===== src/rtl/mem_arb_pkg.sv =====
// Shared widths, FSM state encoding and the latched memory command for the
// instruction/data memory port arbiter.
package mem_arb_pkg;

  localparam int unsigned XLEN = 64;
  localparam int unsigned ILEN = 32;
  localparam int unsigned AW   = 32;

  typedef enum logic [1:0] {
    IDLE   = 2'd0,
    BUSY_I = 2'd1,
    BUSY_D = 2'd2
  } arb_state_e;

  // Request held on the memory side for the whole transaction
  typedef struct packed {
    logic            we;
    logic [AW-1:0]   addr;
    logic [XLEN-1:0] wdata;
  } mem_cmd_t;

endpackage


===== src/rtl/mem_port_arbiter_if.sv =====
// Pipeline-facing fetch/data ports plus the single shared memory port.
interface mem_port_arbiter_if;
  import mem_arb_pkg::*;

  logic            halt;
  logic            if_req;
  logic [AW-1:0]   if_addr;
  logic [ILEN-1:0] if_rdata;
  logic            if_valid;
  logic            d_req;
  logic            d_we;
  logic [AW-1:0]   d_addr;
  logic [XLEN-1:0] d_wdata;
  logic [XLEN-1:0] d_rdata;
  logic            d_valid;
  logic            m_req;
  logic            m_we;
  logic [AW-1:0]   m_addr;
  logic [XLEN-1:0] m_wdata;
  logic [XLEN-1:0] m_rdata;
  logic            m_ready;
  logic            stall_if;
  logic            stall_mem;
  logic            bus_err;

  // Arbiter side
  modport slave (
    input  halt, if_req, if_addr, d_req, d_we, d_addr, d_wdata, m_rdata, m_ready,
    output if_rdata, if_valid, d_rdata, d_valid, m_req, m_we, m_addr, m_wdata,
           stall_if, stall_mem, bus_err
  );

  // Pipeline + memory environment side
  modport master (
    output halt, if_req, if_addr, d_req, d_we, d_addr, d_wdata, m_rdata, m_ready,
    input  if_rdata, if_valid, d_rdata, d_valid, m_req, m_we, m_addr, m_wdata,
           stall_if, stall_mem, bus_err
  );

endinterface


===== src/rtl/mem_arb_watchdog.sv =====
// Counts consecutive BUSY cycles; expired flags the TIMEOUT-th one.
module mem_arb_watchdog #(
  parameter int unsigned TIMEOUT = 64
) (
  input  logic clk,
  input  logic rst,
  input  logic clear,
  input  logic enable,
  output logic expired
);

  localparam int unsigned CW = (TIMEOUT > 1) ? $clog2(TIMEOUT) : 1;
  localparam logic [CW-1:0] LAST = CW'(TIMEOUT - 1);

  logic [CW-1:0] cnt;

  always_ff @(posedge clk) begin
    if (rst) begin
      cnt <= '0;
    end else if (clear) begin
      cnt <= '0;
    end else if (enable && (cnt != LAST)) begin
      cnt <= cnt + CW'(1);
    end
  end

  assign expired = enable && (cnt == LAST);

endmodule


===== src/rtl/mem_port_arbiter.sv =====
// Arbitrates IF and MEM-stage requests onto one memory port, data first,
// with an anti-starvation override for fetch and a BUSY watchdog.
module mem_port_arbiter
  import mem_arb_pkg::*;
#(
  parameter int unsigned STARVE_LIMIT = 4,
  parameter int unsigned TIMEOUT      = 64
) (
  input logic              clk,
  input logic              rst,
  mem_port_arbiter_if.slave bus
);

  localparam int unsigned SW = $clog2(STARVE_LIMIT + 1);
  localparam logic [SW-1:0] STARVE_MAX = SW'(STARVE_LIMIT);

  arb_state_e      state_q, state_d;
  logic [SW-1:0]   starve_q, starve_d;
  mem_cmd_t        cmd_q, cmd_d;
  logic            m_req_q, m_req_d;
  logic            if_valid_q, if_valid_d;
  logic            d_valid_q, d_valid_d;
  logic            bus_err_q, bus_err_d;
  logic [ILEN-1:0] if_rdata_q, if_rdata_d;
  logic [XLEN-1:0] d_rdata_q, d_rdata_d;
  logic            grant_i, grant_d, starve_hit;
  logic            wd_expired;

  mem_arb_watchdog #(.TIMEOUT(TIMEOUT)) u_watchdog (
    .clk    (clk),
    .rst    (rst),
    .clear  (state_q == IDLE),
    .enable (state_q != IDLE),
    .expired(wd_expired)
  );

  always_ff @(posedge clk) begin
    if (rst) state_q <= IDLE;
    else     state_q <= state_d;
  end

  // Grant decision, completion handling and next values of all registered outputs
  always_comb begin
    state_d    = state_q;
    starve_d   = starve_q;
    cmd_d      = cmd_q;
    if_valid_d = 1'b0;
    d_valid_d  = 1'b0;
    bus_err_d  = 1'b0;
    if_rdata_d = if_rdata_q;
    d_rdata_d  = d_rdata_q;
    grant_i    = 1'b0;
    grant_d    = 1'b0;
    starve_hit = (starve_q >= STARVE_MAX);

    case (state_q)
      IDLE: begin
        if (bus.if_req && !bus.halt && (!bus.d_req || starve_hit)) grant_i = 1'b1;
        else if (bus.d_req)                                         grant_d = 1'b1;
        if (grant_i) begin
          state_d    = BUSY_I;
          cmd_d.we   = 1'b0;
          cmd_d.addr = bus.if_addr;
        end else if (grant_d) begin
          state_d = BUSY_D;
          cmd_d   = '{we: bus.d_we, addr: bus.d_addr, wdata: bus.d_wdata};
        end
      end
      BUSY_I, BUSY_D: begin
        if (bus.m_ready || wd_expired) begin
          state_d   = IDLE;
          bus_err_d = !bus.m_ready;
          if (state_q == BUSY_I) begin
            if_valid_d = 1'b1;
            if_rdata_d = bus.m_ready ? bus.m_rdata[ILEN-1:0] : '0;
          end else begin
            d_valid_d = 1'b1;
            // stores never disturb the last load result
            if (!cmd_q.we) d_rdata_d = bus.m_ready ? bus.m_rdata : '0;
          end
        end
      end
      default: state_d = IDLE;
    endcase

    if (grant_i || !bus.if_req)   starve_d = '0;
    else if (grant_d && !starve_hit) starve_d = starve_q + SW'(1);

    m_req_d = (state_d != IDLE);
  end

  always_ff @(posedge clk) begin
    if (rst) begin
      starve_q   <= '0;
      cmd_q      <= '0;
      m_req_q    <= 1'b0;
      if_valid_q <= 1'b0;
      d_valid_q  <= 1'b0;
      bus_err_q  <= 1'b0;
      if_rdata_q <= '0;
      d_rdata_q  <= '0;
    end else begin
      starve_q   <= starve_d;
      cmd_q      <= cmd_d;
      m_req_q    <= m_req_d;
      if_valid_q <= if_valid_d;
      d_valid_q  <= d_valid_d;
      bus_err_q  <= bus_err_d;
      if_rdata_q <= if_rdata_d;
      d_rdata_q  <= d_rdata_d;
    end
  end

  assign bus.m_req     = m_req_q;
  assign bus.m_we      = cmd_q.we;
  assign bus.m_addr    = cmd_q.addr;
  assign bus.m_wdata   = cmd_q.wdata;
  assign bus.if_valid  = if_valid_q;
  assign bus.if_rdata  = if_rdata_q;
  assign bus.d_valid   = d_valid_q;
  assign bus.d_rdata   = d_rdata_q;
  assign bus.bus_err   = bus_err_q;
  assign bus.stall_if  = bus.if_req & ~if_valid_q;
  assign bus.stall_mem = bus.d_req & ~d_valid_q;

endmodule


===== src/flat_wrapper.sv =====
// flat-port wrapper written by rule: the top's interface ports become plain ports
module mem_port_arbiter_flat import mem_arb_pkg::*;
#(
  parameter int unsigned STARVE_LIMIT = 4,
  parameter int unsigned TIMEOUT      = 64
)
  (clk, rst, bus_halt, bus_if_req, bus_if_addr, bus_d_req, bus_d_we, bus_d_addr, bus_d_wdata, bus_m_rdata, bus_m_ready, bus_if_rdata, bus_if_valid, bus_d_rdata, bus_d_valid, bus_m_req, bus_m_we, bus_m_addr, bus_m_wdata, bus_stall_if, bus_stall_mem, bus_bus_err);
  mem_port_arbiter_if bus_i ();
  input logic clk;
  input logic rst;
  input wire logic [$bits(bus_i.halt)-1:0] bus_halt;
  input wire logic [$bits(bus_i.if_req)-1:0] bus_if_req;
  input wire logic [$bits(bus_i.if_addr)-1:0] bus_if_addr;
  input wire logic [$bits(bus_i.d_req)-1:0] bus_d_req;
  input wire logic [$bits(bus_i.d_we)-1:0] bus_d_we;
  input wire logic [$bits(bus_i.d_addr)-1:0] bus_d_addr;
  input wire logic [$bits(bus_i.d_wdata)-1:0] bus_d_wdata;
  input wire logic [$bits(bus_i.m_rdata)-1:0] bus_m_rdata;
  input wire logic [$bits(bus_i.m_ready)-1:0] bus_m_ready;
  output wire logic [$bits(bus_i.if_rdata)-1:0] bus_if_rdata;
  output wire logic [$bits(bus_i.if_valid)-1:0] bus_if_valid;
  output wire logic [$bits(bus_i.d_rdata)-1:0] bus_d_rdata;
  output wire logic [$bits(bus_i.d_valid)-1:0] bus_d_valid;
  output wire logic [$bits(bus_i.m_req)-1:0] bus_m_req;
  output wire logic [$bits(bus_i.m_we)-1:0] bus_m_we;
  output wire logic [$bits(bus_i.m_addr)-1:0] bus_m_addr;
  output wire logic [$bits(bus_i.m_wdata)-1:0] bus_m_wdata;
  output wire logic [$bits(bus_i.stall_if)-1:0] bus_stall_if;
  output wire logic [$bits(bus_i.stall_mem)-1:0] bus_stall_mem;
  output wire logic [$bits(bus_i.bus_err)-1:0] bus_bus_err;
  assign bus_i.halt = bus_halt;
  assign bus_i.if_req = bus_if_req;
  assign bus_i.if_addr = bus_if_addr;
  assign bus_i.d_req = bus_d_req;
  assign bus_i.d_we = bus_d_we;
  assign bus_i.d_addr = bus_d_addr;
  assign bus_i.d_wdata = bus_d_wdata;
  assign bus_i.m_rdata = bus_m_rdata;
  assign bus_i.m_ready = bus_m_ready;
  assign bus_if_rdata = bus_i.if_rdata;
  assign bus_if_valid = bus_i.if_valid;
  assign bus_d_rdata = bus_i.d_rdata;
  assign bus_d_valid = bus_i.d_valid;
  assign bus_m_req = bus_i.m_req;
  assign bus_m_we = bus_i.m_we;
  assign bus_m_addr = bus_i.m_addr;
  assign bus_m_wdata = bus_i.m_wdata;
  assign bus_stall_if = bus_i.stall_if;
  assign bus_stall_mem = bus_i.stall_mem;
  assign bus_bus_err = bus_i.bus_err;
  mem_port_arbiter #(.STARVE_LIMIT(STARVE_LIMIT), .TIMEOUT(TIMEOUT)) u_core (.clk(clk), .rst(rst), .bus(bus_i));
endmodule

===== config.mk =====
export PLATFORM = asap7
export DESIGN_NAME = mem_port_arbiter_flat
export DESIGN_NICKNAME = d
export VERILOG_FILES = /design/src/rtl/mem_arb_pkg.sv /design/src/rtl/mem_port_arbiter_if.sv /design/src/rtl/mem_arb_watchdog.sv /design/src/rtl/mem_port_arbiter.sv /design/src/flat_wrapper.sv
export SDC_FILE = /design/constraint.sdc
export NUM_CORES = 1
export LEC_CHECK = 0
export BUFFER_PORTS_ARGS = -buffer_cell BUFx4_ASAP7_75t_R
export CAP_MARGIN = 30
export CELL_PAD_IN_SITES_DETAIL_PLACEMENT = 0
export CELL_PAD_IN_SITES_GLOBAL_PLACEMENT = 2
export CORE_ASPECT_RATIO = 0.75
export CORE_UTILIZATION = 31
export CORNER = BC
export DETAILED_ROUTE_END_ITERATION = 6
export PLACE_DENSITY = 0.91
export SYNTH_ARGS = -nofsm -noshare
export SYNTH_HDL_FRONTEND = slang
export SYNTH_SLANG_ARGS = --single-unit

===== constraint.sdc =====
# times in ps, capacitances in fF
create_clock -name clk -period 201 [get_ports clk]
set_input_delay 30.15 -clock clk [delete_from_list [all_inputs] [get_ports clk]]
set_output_delay 30.15 -clock clk [all_outputs]
set_load 1 [all_outputs]

Word level (Yosys, flattened, before mapping) --
Cells that the tools add are included.
Word-level totals: register bits 208, latch bits 0, RAM bits 0, ROM bits 0, output and inout port bits 199, memories kept 0
Cells by class: add/subtract/negate cells 2, $mul 0, divide/modulo/power cells 0, $lt $le $gt $ge 1, equal/unequal tests 4, shift operators 0, multiplexer cells 17, bitwise logic cells 9, reduce and logical (&&, ||, !) cells 25
Operators by type and width (count):
- $mux 97 | 1
- $mux 64 | 1
- $mux 33 | 1
- $mux 32 | 1
- $mux 1 | 9
- $not 1->1 | 7
- $add 6x1->6 const B | 1
- $eq 6x6->1 const B | 1
- $mux 2 | 3
- $ne 6x6->1 const B | 1
- $reduce_and 3->1 | 2
- $reduce_bool 2->1 | 3
- $reduce_or 2->1 | 3
- $logic_and 1x1->1 | 5
- $logic_not 1->1 | 5
- $pmux 2 s2 | 1
- $reduce_and 4->1 | 1
- $add 3x1->3 const B | 1
- $ge 3x3->1 const B | 1
- $logic_or 1x1->1 | 3
- $reduce_or 3->1 | 1
- $and 1x1->1 | 2
- $eq 2x1->1 const B | 1
- $eq 2x2->1 const B | 1
- other kinds (2) | 2

Longest topological paths before layout --
Gate-level depths: netlist of the first run.
word-level depth 9, depth in mapped cells 7

Cells and area by module --
From an unflattened synthesis of the first run, not the netlist that was laid out.
Second synthesis, totals: cell total of the unflattened synthesis 1109, area total of the unflattened synthesis 139.064 um^2
Modules (own cells, without submodules):
- mem_port_arbiter | instances 1, cells each 1074, area each 134.632 um^2, seq. area each 58.903 um^2
- mem_arb_watchdog | instances 1, cells each 35, area each 4.432 um^2, seq. area each 1.750 um^2

Worst setup path after synthesis of the first run --
No wires, ideal clock.
path kind register -> register, start point register u_core.state_q[1], end point register u_core.cmd_q (netlist bit u_core.bus.m_wdata[45]), arrival time 166.7 ps, required time 185.8 ps, setup slack 19.1 ps, stages on the path, launching flop included 8, period minus slack after synthesis 181.9 ps, path through DFFHQNx1 -> BUFx6f -> AND3x4 -> OA31x2 -> BUFx6f -> BUFx6f -> BUFx3 -> OA211x2
Between the ends: longest elaborated chain between the ends 2
RTL lines:
- start, declared | line mem_port_arbiter.sv:17 | arb_state_e state_q, state_d;
- start signal, assigned | line mem_port_arbiter.sv:39 | else state_q <= state_d;
- $logic_not 2->1 | line mem_port_arbiter.sv:56 | case (state_q)
- $reduce_and 3->1 (no line)
- end signal, assigned | line mem_port_arbiter.sv:104 | cmd_q <= cmd_d;
- end, declared | line mem_port_arbiter.sv:19 | mem_cmd_t cmd_q, cmd_d;
No other way between the ends. A chain may end at the register's enable or synchronous reset.

Worst setup path in the final report of the first run --
start point register u_core.state_q[1], end point register u_core.cmd_q (netlist bit u_core.bus.m_wdata[15])
The elaborated chain is that of the path after synthesis.

==> reports/qor.tcl, run 1 <==
set qor(layout_min_cycle_time_ps) 214
set qor(stdcell_count) 1755
set qor(worst_min_delay_path_class) {in2reg}
set qor(yosysSeqAreaShare_pct) 43.1
set qor(yosys.cell_types.count) 33
set qor(start_kind) {register}
set qor(crit_required_ps) 258
set qor(synth_fp_nets) 1279
set qor(numPortBuffers) 397
set qor(netlist_area_um2) 141
set qor(cp_data_arrival_time_ps) 272
set qor(syn2layout_area_growth_pct) 42.3
set qor(start_util_pct) 31.2
set qor(netlist_instances) 1080
set qor(fin_ws_ps) -13.4
set qor(die_height_um) 20.4
set qor(detailedRoute.firstPassIterationCount) 4
set qor(power-per-cell-area_mw_per_mm2) 19100
set qor(antenna_cells_inserted) 0
set qor(crit_buf_inv) 1
set qor(place_inst) 1565
set qor(vias) 11700
set qor(path_cells) {AND3x4 -> OA31x2 -> BUFx24 -> OA211x2}
set qor(fin_worst_hold_slack_ps) 2.23
set qor(clock_tree.htree_level_count) 1
set qor(max_slew_margin_pct) 56.5
set qor(worstSetupPathType) {reg2reg}
set qor(category_of_cells_accounting_for_the_largest_share_of_critical_path_delay) {compound AO/OA/AOI/OAI gates}
set qor(finalClockSkew_ps) 5.26
set qor(layout-drive-gt1-share_pct) 50.0
set qor(irDropWorstVdd_v) 0.00671
set qor(cts_inserted_buffers) 13
set qor(max_slew.worst_pin.slew_ps) 139
set qor(postSynthRegisterBits) 208
set qor(grt_setup_unrepaired) {false}
set qor(drc_errors) 0
set qor(drt_wl_total_um) 3990
set qor(remaining_antenna_violation_count_after_routing) 0
set qor(hold_violations) 0
set qor(dp_hpwl_um) 2930
set qor(cts_tree) {built}
set qor(ctsLongestPathBuffers) 3
set qor(clkTransAtPathRegs_ps) 14
set qor(yosysWarningCount) 1
set qor(timing.final.crit_share_pct) 107
set qor(globalRouteTotalUtil_pct) 8.61
set qor(run_status) {finished with violations}
set qor(timing.critical_path.to_type) {register}
set qor(setup_viols_final) 53
set qor(clkSinkCount) 208
set qor(clock.fmax_mhz) 4660
set qor(cap_violations) 0
set qor(fin_nets) 1813
set qor(insertion_delay_ps) 62
set qor(slowest_delay_ps) 49
set qor(grt-ovfl-total) 0
set qor(grt_pass1_vias) 11200
set qor(timing.critical_path.slowest_stage_cell) {DFFHQNx2}
set qor(drt-initial-drc-count) 226
set qor(static_power_due_to_leakage_nw) 127
set qor(largest_net_degree_at_the_start_of_global_routing) 72
set qor(failed_checks) {setup timing}
set qor(finalWeightedCongestion) 0.563
set qor(slew_viol_final) 0
set qor(report.power.total_mw) 3.82
set qor(fp.dieArea_um2) 544
set qor(routedWlPerCell_um) 2.28
set qor(layout.core_utilization_pct) 44.4
set qor(grt_pass1_wl_um) 5990
set qor(vias_per_cell) 6.66
set qor(die_width_um) 26.6
set qor(io_pins) 398
set qor(root_buffer) {BUFx8}
set qor(synth.avg_cell_area_um2) 0.130
set qor(critical_path.max_fanout) 71
set qor(std_cell_rows) 68
set qor(placeableCoreArea_um2) 451
repair_timing:
item | in CTS | in global routing
endpoints found under the setup margin | 0 | 73
resized for setup | 0 | 1
setup buffers | 0 | 3
hold buffers | 161 | 6
hold endpoints to repair | 132 | 6
cell families (layout without fill, tap and decap cells):
logic type             count (synthesis)  in the layout  share of synthesized area [%]
flip-flops                           208            208                           43.1
AO/OA/AOI/OAI                        309            309                           28.8
AND/OR/NAND/NOR                      229            229                           14.9
XOR/XNOR                               3              3                          0.342
buffers and inverters                331            870                           12.9
sequential cells by signal, indices dropped and copies added, names as in the netlist, 2 cells and up:
register and flops:
u_core.u_watchdog.cnt 6, u_core.bus.if_rdata 32, u_core.bus.d_rdata 64, u_core.state_q 2, u_core.starve_q 3, u_core.bus.m_wdata 64
u_core.bus.m_addr 32
worst register-to-register path, stage delays in order, from the launching register on:
cell and delay, ps:
DFFHQNx2 49, AND3x4 24, OA31x2 28, BUFx24 26
OA211x2 85
through the flow:
step	setup TNS, ps	area [µm²]	setup WS [ps]
2_1_floorplan	0	141	19.1
5_1_grt	0	200	0.457
4_1_cts	0	199	2.57
3_3_place_gp	0	183	1.22
6_report	-353	200	-13.4
3_5_place_dp	-17.9	183	-1.42
final timing paths:
| check | endpoint | cells after the start | slack [ps] | start |
|---|---|---|---|---|
| max | u_core.bus.m_wdata[15] | 4 | -13 | u_core.state_q[1] |
| min | u_core.bus.d_rdata[1] | 4 | 2 | bus_m_rdata[1] |
| max reg2reg | u_core.bus.m_wdata[15] | 4 | -13 | u_core.state_q[1] |
| min reg2reg | u_core.bus.m_addr[24] | 1 | 40 | u_core.bus.m_addr[24] |
report_power, final:
part	leakage (nW)	internal [mW]	switching [mW]
Sequential	33.9	1.69	0.0424
Combinational	89.1	0.528	0.366
Clock	4.53	0.632	0.563
cells in the mapped netlist, drive strengths merged:
| cell type | number | share of area [%] |
|---|---|---|
| OAI21 | 1 | 0.083 |
| OA31 | 1 | 0.16 |
| OR2 | 66 | 4.1 |
| AOI21 | 71 | 5.9 |
| AO21 | 67 | 4.2 |
| XOR2 | 1 | 0.11 |
| AO32 | 1 | 0.083 |
| DFFHQN | 208 | 43 |
| INV | 241 | 7.5 |
| AOI221 | 1 | 0.15 |
| AOI211 | 33 | 4.1 |
| AO31 | 1 | 0.17 |
| OA211 | 64 | 5.3 |
| AO22 | 33 | 3.1 |
| NOR2 | 6 | 0.41 |
| BUF | 90 | 5.4 |
| OR3 | 5 | 0.31 |
| NAND3 | 2 | 0.23 |
| XNOR2 | 2 | 0.23 |
| AND4 | 3 | 0.23 |
| OA21 | 4 | 0.29 |
| OA221 | 32 | 5.3 |
| OR4 | 35 | 2.5 |
| AND3 | 8 | 0.58 |
| NAND2 | 98 | 6.1 |
| NOR3 | 1 | 0.11 |
| AND2 | 5 | 0.31 |
cell type report:
type / count / area (µm²)
clock buffer: 19 / 4.62
clock inverter: 1 / 0.0729
fill: 2197 / 251
inverter: 241 / 10.5
multi-input combinational: 541 / 62.0
sequential: 208 / 60.7
tap: 136 / 3.97
timing repair buffer: 609 / 58.3
layer usage:
layer | vias up | track usage (%) | part of all wire (%) | routed length [µm]
M6 | 0 | 0 | 0 | 0
M7 | - | 0 | 0 | 0
M3 | 732 | 15.9 | 43 | 1730
M5 | 0 | 3.23 | 7.8 | 313
M1 | 4581 | - | - | -
M2 | 6114 | 19.4 | 38 | 1520
M4 | 258 | 3.81 | 11 | 427
placed cells by master, fill, tap and decap left out, types with 2 or more instances in the layout:
cell,count
AND2x2,5
AND3x1,7
AND4x2,2
AO21x1,67
AO22x1,33
AOI211x1,33
AOI21x1,71
BUFx12,2
BUFx16f,10
BUFx2,168
BUFx3,21
BUFx4,397
BUFx4f,3
BUFx6f,23
BUFx8,3
DFFHQNx1,207
INVx1,241
NAND2x1,98
NAND3x1,2
NOR2x1,5
OA211x2,64
OA21x2,4
OA221x2,32
OR2x2,66
OR3x1,5
OR4x1,35
XNOR2x2,2
Power figures use the tool's default switching activity.
==> inputs of run 2 (changes only) <==
--- a/config.mk
+++ b/config.mk
@@ -10,10 +10,10 @@
 export CELL_PAD_IN_SITES_DETAIL_PLACEMENT = 0
 export CELL_PAD_IN_SITES_GLOBAL_PLACEMENT = 2
 export CORE_ASPECT_RATIO = 0.75
-export CORE_UTILIZATION = 31
+export CORE_UTILIZATION = 28
 export CORNER = BC
 export DETAILED_ROUTE_END_ITERATION = 6
-export PLACE_DENSITY = 0.91
+export PLACE_DENSITY = 0.87
 export SYNTH_ARGS = -nofsm -noshare
 export SYNTH_HDL_FRONTEND = slang
 export SYNTH_SLANG_ARGS = --single-unit
==> constraint.sdc (replaced) <==
# times in ps, capacitances in fF
create_clock -name clk -period 170 [get_ports clk]
set_input_delay 25.5 -clock clk [delete_from_list [all_inputs] [get_ports clk]]
set_output_delay 25.5 -clock clk [all_outputs]
set_load 1 [all_outputs]
==> run 2 against run 1 <==
The flow still finishes with violations (setup timing). Sequential power grew 18%. Register-to-register slack about the same. Total power rose by 26%.
==> reports/qor.tcl, run 2 (same netlist as run 1, synthesis figures left out) <==
set qor(run_status) {finished with violations}
set qor(clock_tree.htree_level_count) 1
set qor(power-per-cell-area_mw_per_mm2) 22900
set qor(fin_ws_ps) -14.6
set qor(vias_per_cell) 6.37
set qor(multiInputGateArea_um2) 62.0
set qor(io_pins) 398
set qor(failed_checks) {setup timing}
set qor(remaining_antenna_violation_count_after_routing) 0
set qor(critical_path.max_fanout) 14
set qor(cts_inserted_buffers) 13
set qor(finalClockSkew_ps) 6.05
set qor(pre_cts_slack_ps) -12.3
set qor(largest_net_degree_at_the_start_of_global_routing) 69
set qor(routedWlPerCell_um) 2.18
set qor(num-fill-cells) 2340
set qor(max_slew_margin_pct) 54.9
set qor(static_power_due_to_leakage_nw) 136
set qor(crit_required_ps) 219
set qor(detailedRoute.firstPassIterationCount) 3
set qor(finalWeightedCongestion) 0.558
set qor(die_height_um) 21.4
set qor(grt_pass1_wl_um) 6190
set qor(irDropWorstVdd_v) 0.0103
set qor(antenna_cells_inserted) 0
set qor(register_area_um2) 60.7
set qor(drt_wl_total_um) 4090
set qor(ctsLongestPathBuffers) 3
set qor(finalInstanceArea_um2) 211
set qor(layout-drive-gt1-share_pct) 52.4
set qor(clkTransAtPathRegs_ps) 17
set qor(worst_min_delay_path_class) {in2reg}
set qor(fin_nets) 1891
set qor(report.power.total_mw) 4.82
set qor(syn2layout_area_growth_pct) 49.8
set qor(timing.final.crit_share_pct) 109
set qor(setup_viols_final) 183
set qor(drt-initial-drc-count) 175
set qor(layout_min_cycle_time_ps) 185
set qor(most-common-layout-cells) {BUFx4, INVx1, BUFx2, DFFHQNx1, NAND2x1}
set qor(cp_data_arrival_time_ps) 233
set qor(layout.core_utilization_pct) 42.6
set qor(die_width_um) 27.9
set qor(cts_tree) {built}
set qor(layout.cells.most_common) {BUFx4}
set qor(worstSetupPathType) {reg2reg}
set qor(hold_violations) 0
set qor(root_buffer) {BUFx8}
set qor(dp_hpwl_um) 2970
set qor(grt_pass1_vias) 11900
set qor(timing.critical_path.to_type) {register}
set qor(start_kind) {register}
set qor(placed_instance_area_um2) 187
set qor(grt_setup_unrepaired) {true}
set qor(numPortBuffers) 397
set qor(grt-ovfl-total) 0
set qor(stdcell_count) 1877
set qor(place_inst) 1631
set qor(clkSinkCount) 208
set qor(placeableCoreArea_um2) 495
set qor(globalRouteTotalUtil_pct) 8.02
set qor(vias) 11900
set qor(insertion_delay_ps) 63
set qor(max_slew.worst_pin.slew_ps) 144
set qor(drc_errors) 0
set qor(std_cell_rows) 71
set qor(start_util_pct) 28.4
set qor(slew_viol_final) 0
set qor(fp.dieArea_um2) 597
set qor(cap_violations) 0
set qor(clock.fmax_mhz) 5420
## run 2: worst paths after layout
| check | startpoint | slack [ps] | cells after the start | endpoint |
|---|---|---|---|---|
| worst min-delay path | bus_m_rdata[11] | 3 | 4 | u_core.bus.if_rdata[11] |
| worst min register to register | u_core.u_watchdog.cnt[3] | 40 | 1 | u_core.u_watchdog.cnt[3] |
| worst max register to register | u_core.state_q[0] | -15 | 6 | u_core.bus.m_addr[14] |
| worst max-delay path | u_core.state_q[0] | -15 | 6 | u_core.bus.m_addr[14] |
## run 2: repair_timing
| item | 4_1_cts | 5_1_grt |
|---|---|---|
| setup endpoints to repair | 193 | 196 |
| endpoints found under the hold margin | 135 | 13 |
| gates resized for setup | 31 | 12 |
| gates cloned | 5 | 2 |
| setup buffers | 8 | 2 |
| hold buffers | 197 | 13 |
| pin swaps | 12 | 9 |
## run 2: report_power, final
group / internal [mW] / switching, mW
clock network: 0.931 / 0.707
registers: 2.00 / 0.0505
logic: 0.688 / 0.453
total: 3.61 / 1.21
## run 2: metrics by stage
| step | TNS [ps] | hold WS (ps) |
|---|---|---|
| after floorplan | -425 | 28.1 |
| after global placement | -1133 | 38.9 |
| after detailed placement | -1372 | 39.6 |
| after CTS | -1138 | 0.0115 |
| after global routing | -2695 | 0.0798 |
| final | -1390 | 3.39 |
## run 2: worst max-delay path, stage by stage, from the launching register on
cell and delay [ps]:
DFFHQNx1 46, AND3x4 23, OA31x2 34, BUFx6f 17, NOR2x2 11, BUFx6f 21
AOI211x1 13
## run 2: final cells by class
cell class | instances | share of cell area (%)
Clock inverter | 2 | 0.118
Clock buffer | 20 | 2.63
Timing Repair Buffer | 687 | 31.6
Inverter | 241 | 5.00
Multi-Input combinational cell | 541 | 29.4
Tap cell | 178 | 2.46
Sequential cell | 208 | 28.8
## run 2: metal layers
layer,wire length (µm),GRT usage [%],part of all wire [%],vias up
M1,-,-,-,4739
M2,1590,18.0,39,6209
M3,1810,15.0,44,695
M4,394,3.26,9.6,305
M5,298,3.12,7.3,0
M6,0,0,0,0
M7,0,0,0,-
==> inputs of run 3 (changes only) <==
--- a/config.mk
+++ b/config.mk
@@ -5,15 +5,15 @@
 export SDC_FILE = /design/constraint.sdc
 export NUM_CORES = 1
 export LEC_CHECK = 0
-export BUFFER_PORTS_ARGS = -buffer_cell BUFx4_ASAP7_75t_R
 export CAP_MARGIN = 30
 export CELL_PAD_IN_SITES_DETAIL_PLACEMENT = 0
 export CELL_PAD_IN_SITES_GLOBAL_PLACEMENT = 2
 export CORE_ASPECT_RATIO = 0.75
-export CORE_UTILIZATION = 28
+export CORE_UTILIZATION = 35
 export CORNER = BC
 export DETAILED_ROUTE_END_ITERATION = 6
-export PLACE_DENSITY = 0.87
+export DONT_BUFFER_PORTS = 1
+export PLACE_DENSITY = 0.88
 export SYNTH_ARGS = -nofsm -noshare
 export SYNTH_HDL_FRONTEND = slang
 export SYNTH_SLANG_ARGS = --single-unit
==> run 3 against run 2 <==
The run ends with hold timing, setup timing unresolved. Worst hold slack worse by 38 ps. Sequential share of layout area up 3.4 points. Sequential power hardly changed. Routed wire length is 2.3% lower.
==> reports/qor.tcl, run 3 (same netlist as run 1, synthesis figures left out) <==
set qor(run_status) {finished with violations}
set qor(failed_checks) {hold timing, setup timing}
set qor(timing.critical_path.to_type) {register}
set qor(crit_required_ps) 215
set qor(largest_net_degree_at_the_start_of_global_routing) 104
set qor(fp.dieArea_um2) 487
set qor(placed_instance_area_um2) 143
set qor(die_height_um) 19.4
set qor(pre_cts_slack_ps) -10.4
set qor(max_slew.worst_pin.slew_ps) 211
set qor(drt_wl_total_um) 4000
set qor(grt-ovfl-total) 0
set qor(clock_tree.htree_level_count) 1
set qor(drt-initial-drc-count) 152
set qor(grt_pass1_wl_um) 5430
set qor(clkSinkCount) 208
set qor(drc_errors) 0
set qor(finalWeightedCongestion) 0.565
set qor(placeableCoreArea_um2) 399
set qor(routedWlPerCell_um) 2.46
set qor(cp_common_cell) {BUFx3}
set qor(most-common-layout-cells) {BUFx2, INVx1, DFFHQNx1, AOI21x1, AO21x1}
set qor(cts_tree) {built}
set qor(syn2layout_area_growth_pct) 34.0
set qor(vias_per_cell) 6.99
set qor(io_pins) 398
set qor(fin_nets) 1694
set qor(start_kind) {register}
set qor(finalSetupTns_ps) -2093
set qor(static_power_due_to_leakage_nw) 120
set qor(detailedRoute.firstPassIterationCount) 4
set qor(ctsLongestPathBuffers) 3
set qor(worstSetupPathType) {reg2reg}
set qor(std_cell_rows) 64
set qor(stdcell_count) 1628
set qor(numPortBuffers) 0
set qor(layout_min_cycle_time_ps) 192
set qor(cap_violations) 0
set qor(layout-drive-gt1-share_pct) 50.5
set qor(grt_setup_unrepaired) {true}
set qor(cts_inserted_buffers) 13
set qor(path_cells) {BUFx3 -> AND3x4 -> OA31x2 -> BUFx3 -> BUFx6f -> OA221x2 -> AOI211x1}
set qor(clkTransAtPathRegs_ps) 14
set qor(power-per-cell-area_mw_per_mm2) 23300
set qor(remaining_antenna_violation_count_after_routing) 0
set qor(fin_worst_hold_slack_ps) -34.8
set qor(antenna_cells_inserted) 0
set qor(insertion_delay_ps) 61
set qor(critical_path.max_fanout) 8
set qor(hold_violations) 30
set qor(root_buffer) {BUFx8}
set qor(setup_viols_final) 161
set qor(layout.cells.most_common) {BUFx2}
set qor(timing.final.crit_share_pct) 113
set qor(place_inst) 1175
set qor(timing.critical_path.slowest_stage_cell) {DFFHQNx1}
set qor(dp_hpwl_um) 2450
set qor(max_slew_margin_pct) 34.0
set qor(finalInstanceArea_um2) 189
set qor(grt_pass1_vias) 10100
set qor(globalRouteTotalUtil_pct) 8.69
set qor(report.power.total_mw) 4.39
set qor(fin_ws_ps) -21.8
set qor(die_width_um) 25.2
set qor(slowest_delay_ps) 39
set qor(start_util_pct) 35.2
set qor(cp_data_arrival_time_ps) 237
set qor(clock.fmax_mhz) 5210
set qor(finalClockSkew_ps) 4.80
set qor(slew_viol_final) 0
set qor(vias) 11400
set qor(irDropWorstVdd_v) 0.00734
set qor(num-fill-cells) 1631
set qor(worst_min_delay_path_class) {in2reg}
[run 3: cell count changes in the layout (fill, tap and decap cells not counted), moves of 2 or more]
cell / previous run / this run
NAND2x2: 0 / 62
BUFx2: 212 / 398
BUFx4: 394 / 0
INVx3: 0 / 2
BUFx4f: 8 / 3
NAND2x1: 98 / 36
BUFx24: 4 / 0
BUFx12f: 7 / 20
BUFx6f: 34 / 39
[run 3: timing repair]
item,CTS,global route
endpoints found under the setup margin,157,163
setup buffers,6,10
resized for setup,56,100
pin swaps,10,48
hold endpoints to repair,201,162
hold buffers,244,152
gates cloned,10,11
[run 3: metal layers]
| metal | up-vias | global-route usage (%) | wire length, µm |
|---|---|---|---|
| M2 | 5914 | 19.0 | 1390 |
| M1 | 4342 | - | - |
| M7 | - | 0 | 0 |
| M5 | 0 | 3.13 | 301 |
| M3 | 826 | 16.6 | 1880 |
| M6 | 0 | 0 | 0 |
| M4 | 303 | 3.78 | 431 |
[run 3: worst paths after layout]
kind | from | end | slack, ps | cells after the start
min reg2reg | u_core.u_watchdog.cnt[3] | u_core.u_watchdog.cnt[3] | 40 | 1
max reg2reg | u_core.state_q[0] | u_core.bus.m_addr[20] | -22 | 7
min | rst | u_core.bus.m_addr[1] | -35 | 1
max | u_core.state_q[0] | u_core.bus.m_addr[20] | -22 | 7
[run 3: critical path, delay by kind of cell (launching register included)]
kind,cells,cell delay (ps)
AO/OA/AOI/OAI,3,63
buffers and inverters,3,51
flip-flops,1,39
AND/OR/NAND/NOR,1,18
[run 3: final cells by class]
| class | instances | area [µm²] | share of cell area (%) |
|---|---|---|---|
| clock inverter | 2 | 0.394 | 0.209 |
| timing repair buffer | 490 | 42.9 | 22.8 |
| clock buffer | 18 | 4.46 | 2.37 |
| multi-input combinational | 541 | 65.8 | 34.9 |
| inverter | 241 | 10.6 | 5.61 |
| sequential | 208 | 60.7 | 32.2 |
| tap | 128 | 3.73 | 1.98 |
[run 3: power breakdown]
group	switching (mW)	internal, mW	total, mW	leakage [nW]
registers	0.0516	2.00	2.05	33.9
logic	0.438	0.507	0.945	81.9
clock network	0.665	0.732	1.40	4.49
total	1.15	3.24	4.39	120
[run 3: through the flow]
stage	utilization (%)	hold WS [ps]
CTS	42.5	-37.9
floorplan	-	28.1
finish	47.2	-34.8
global route	47.2	-37.1
global placement	35.9	28.3
detailed placement	35.9	28.4
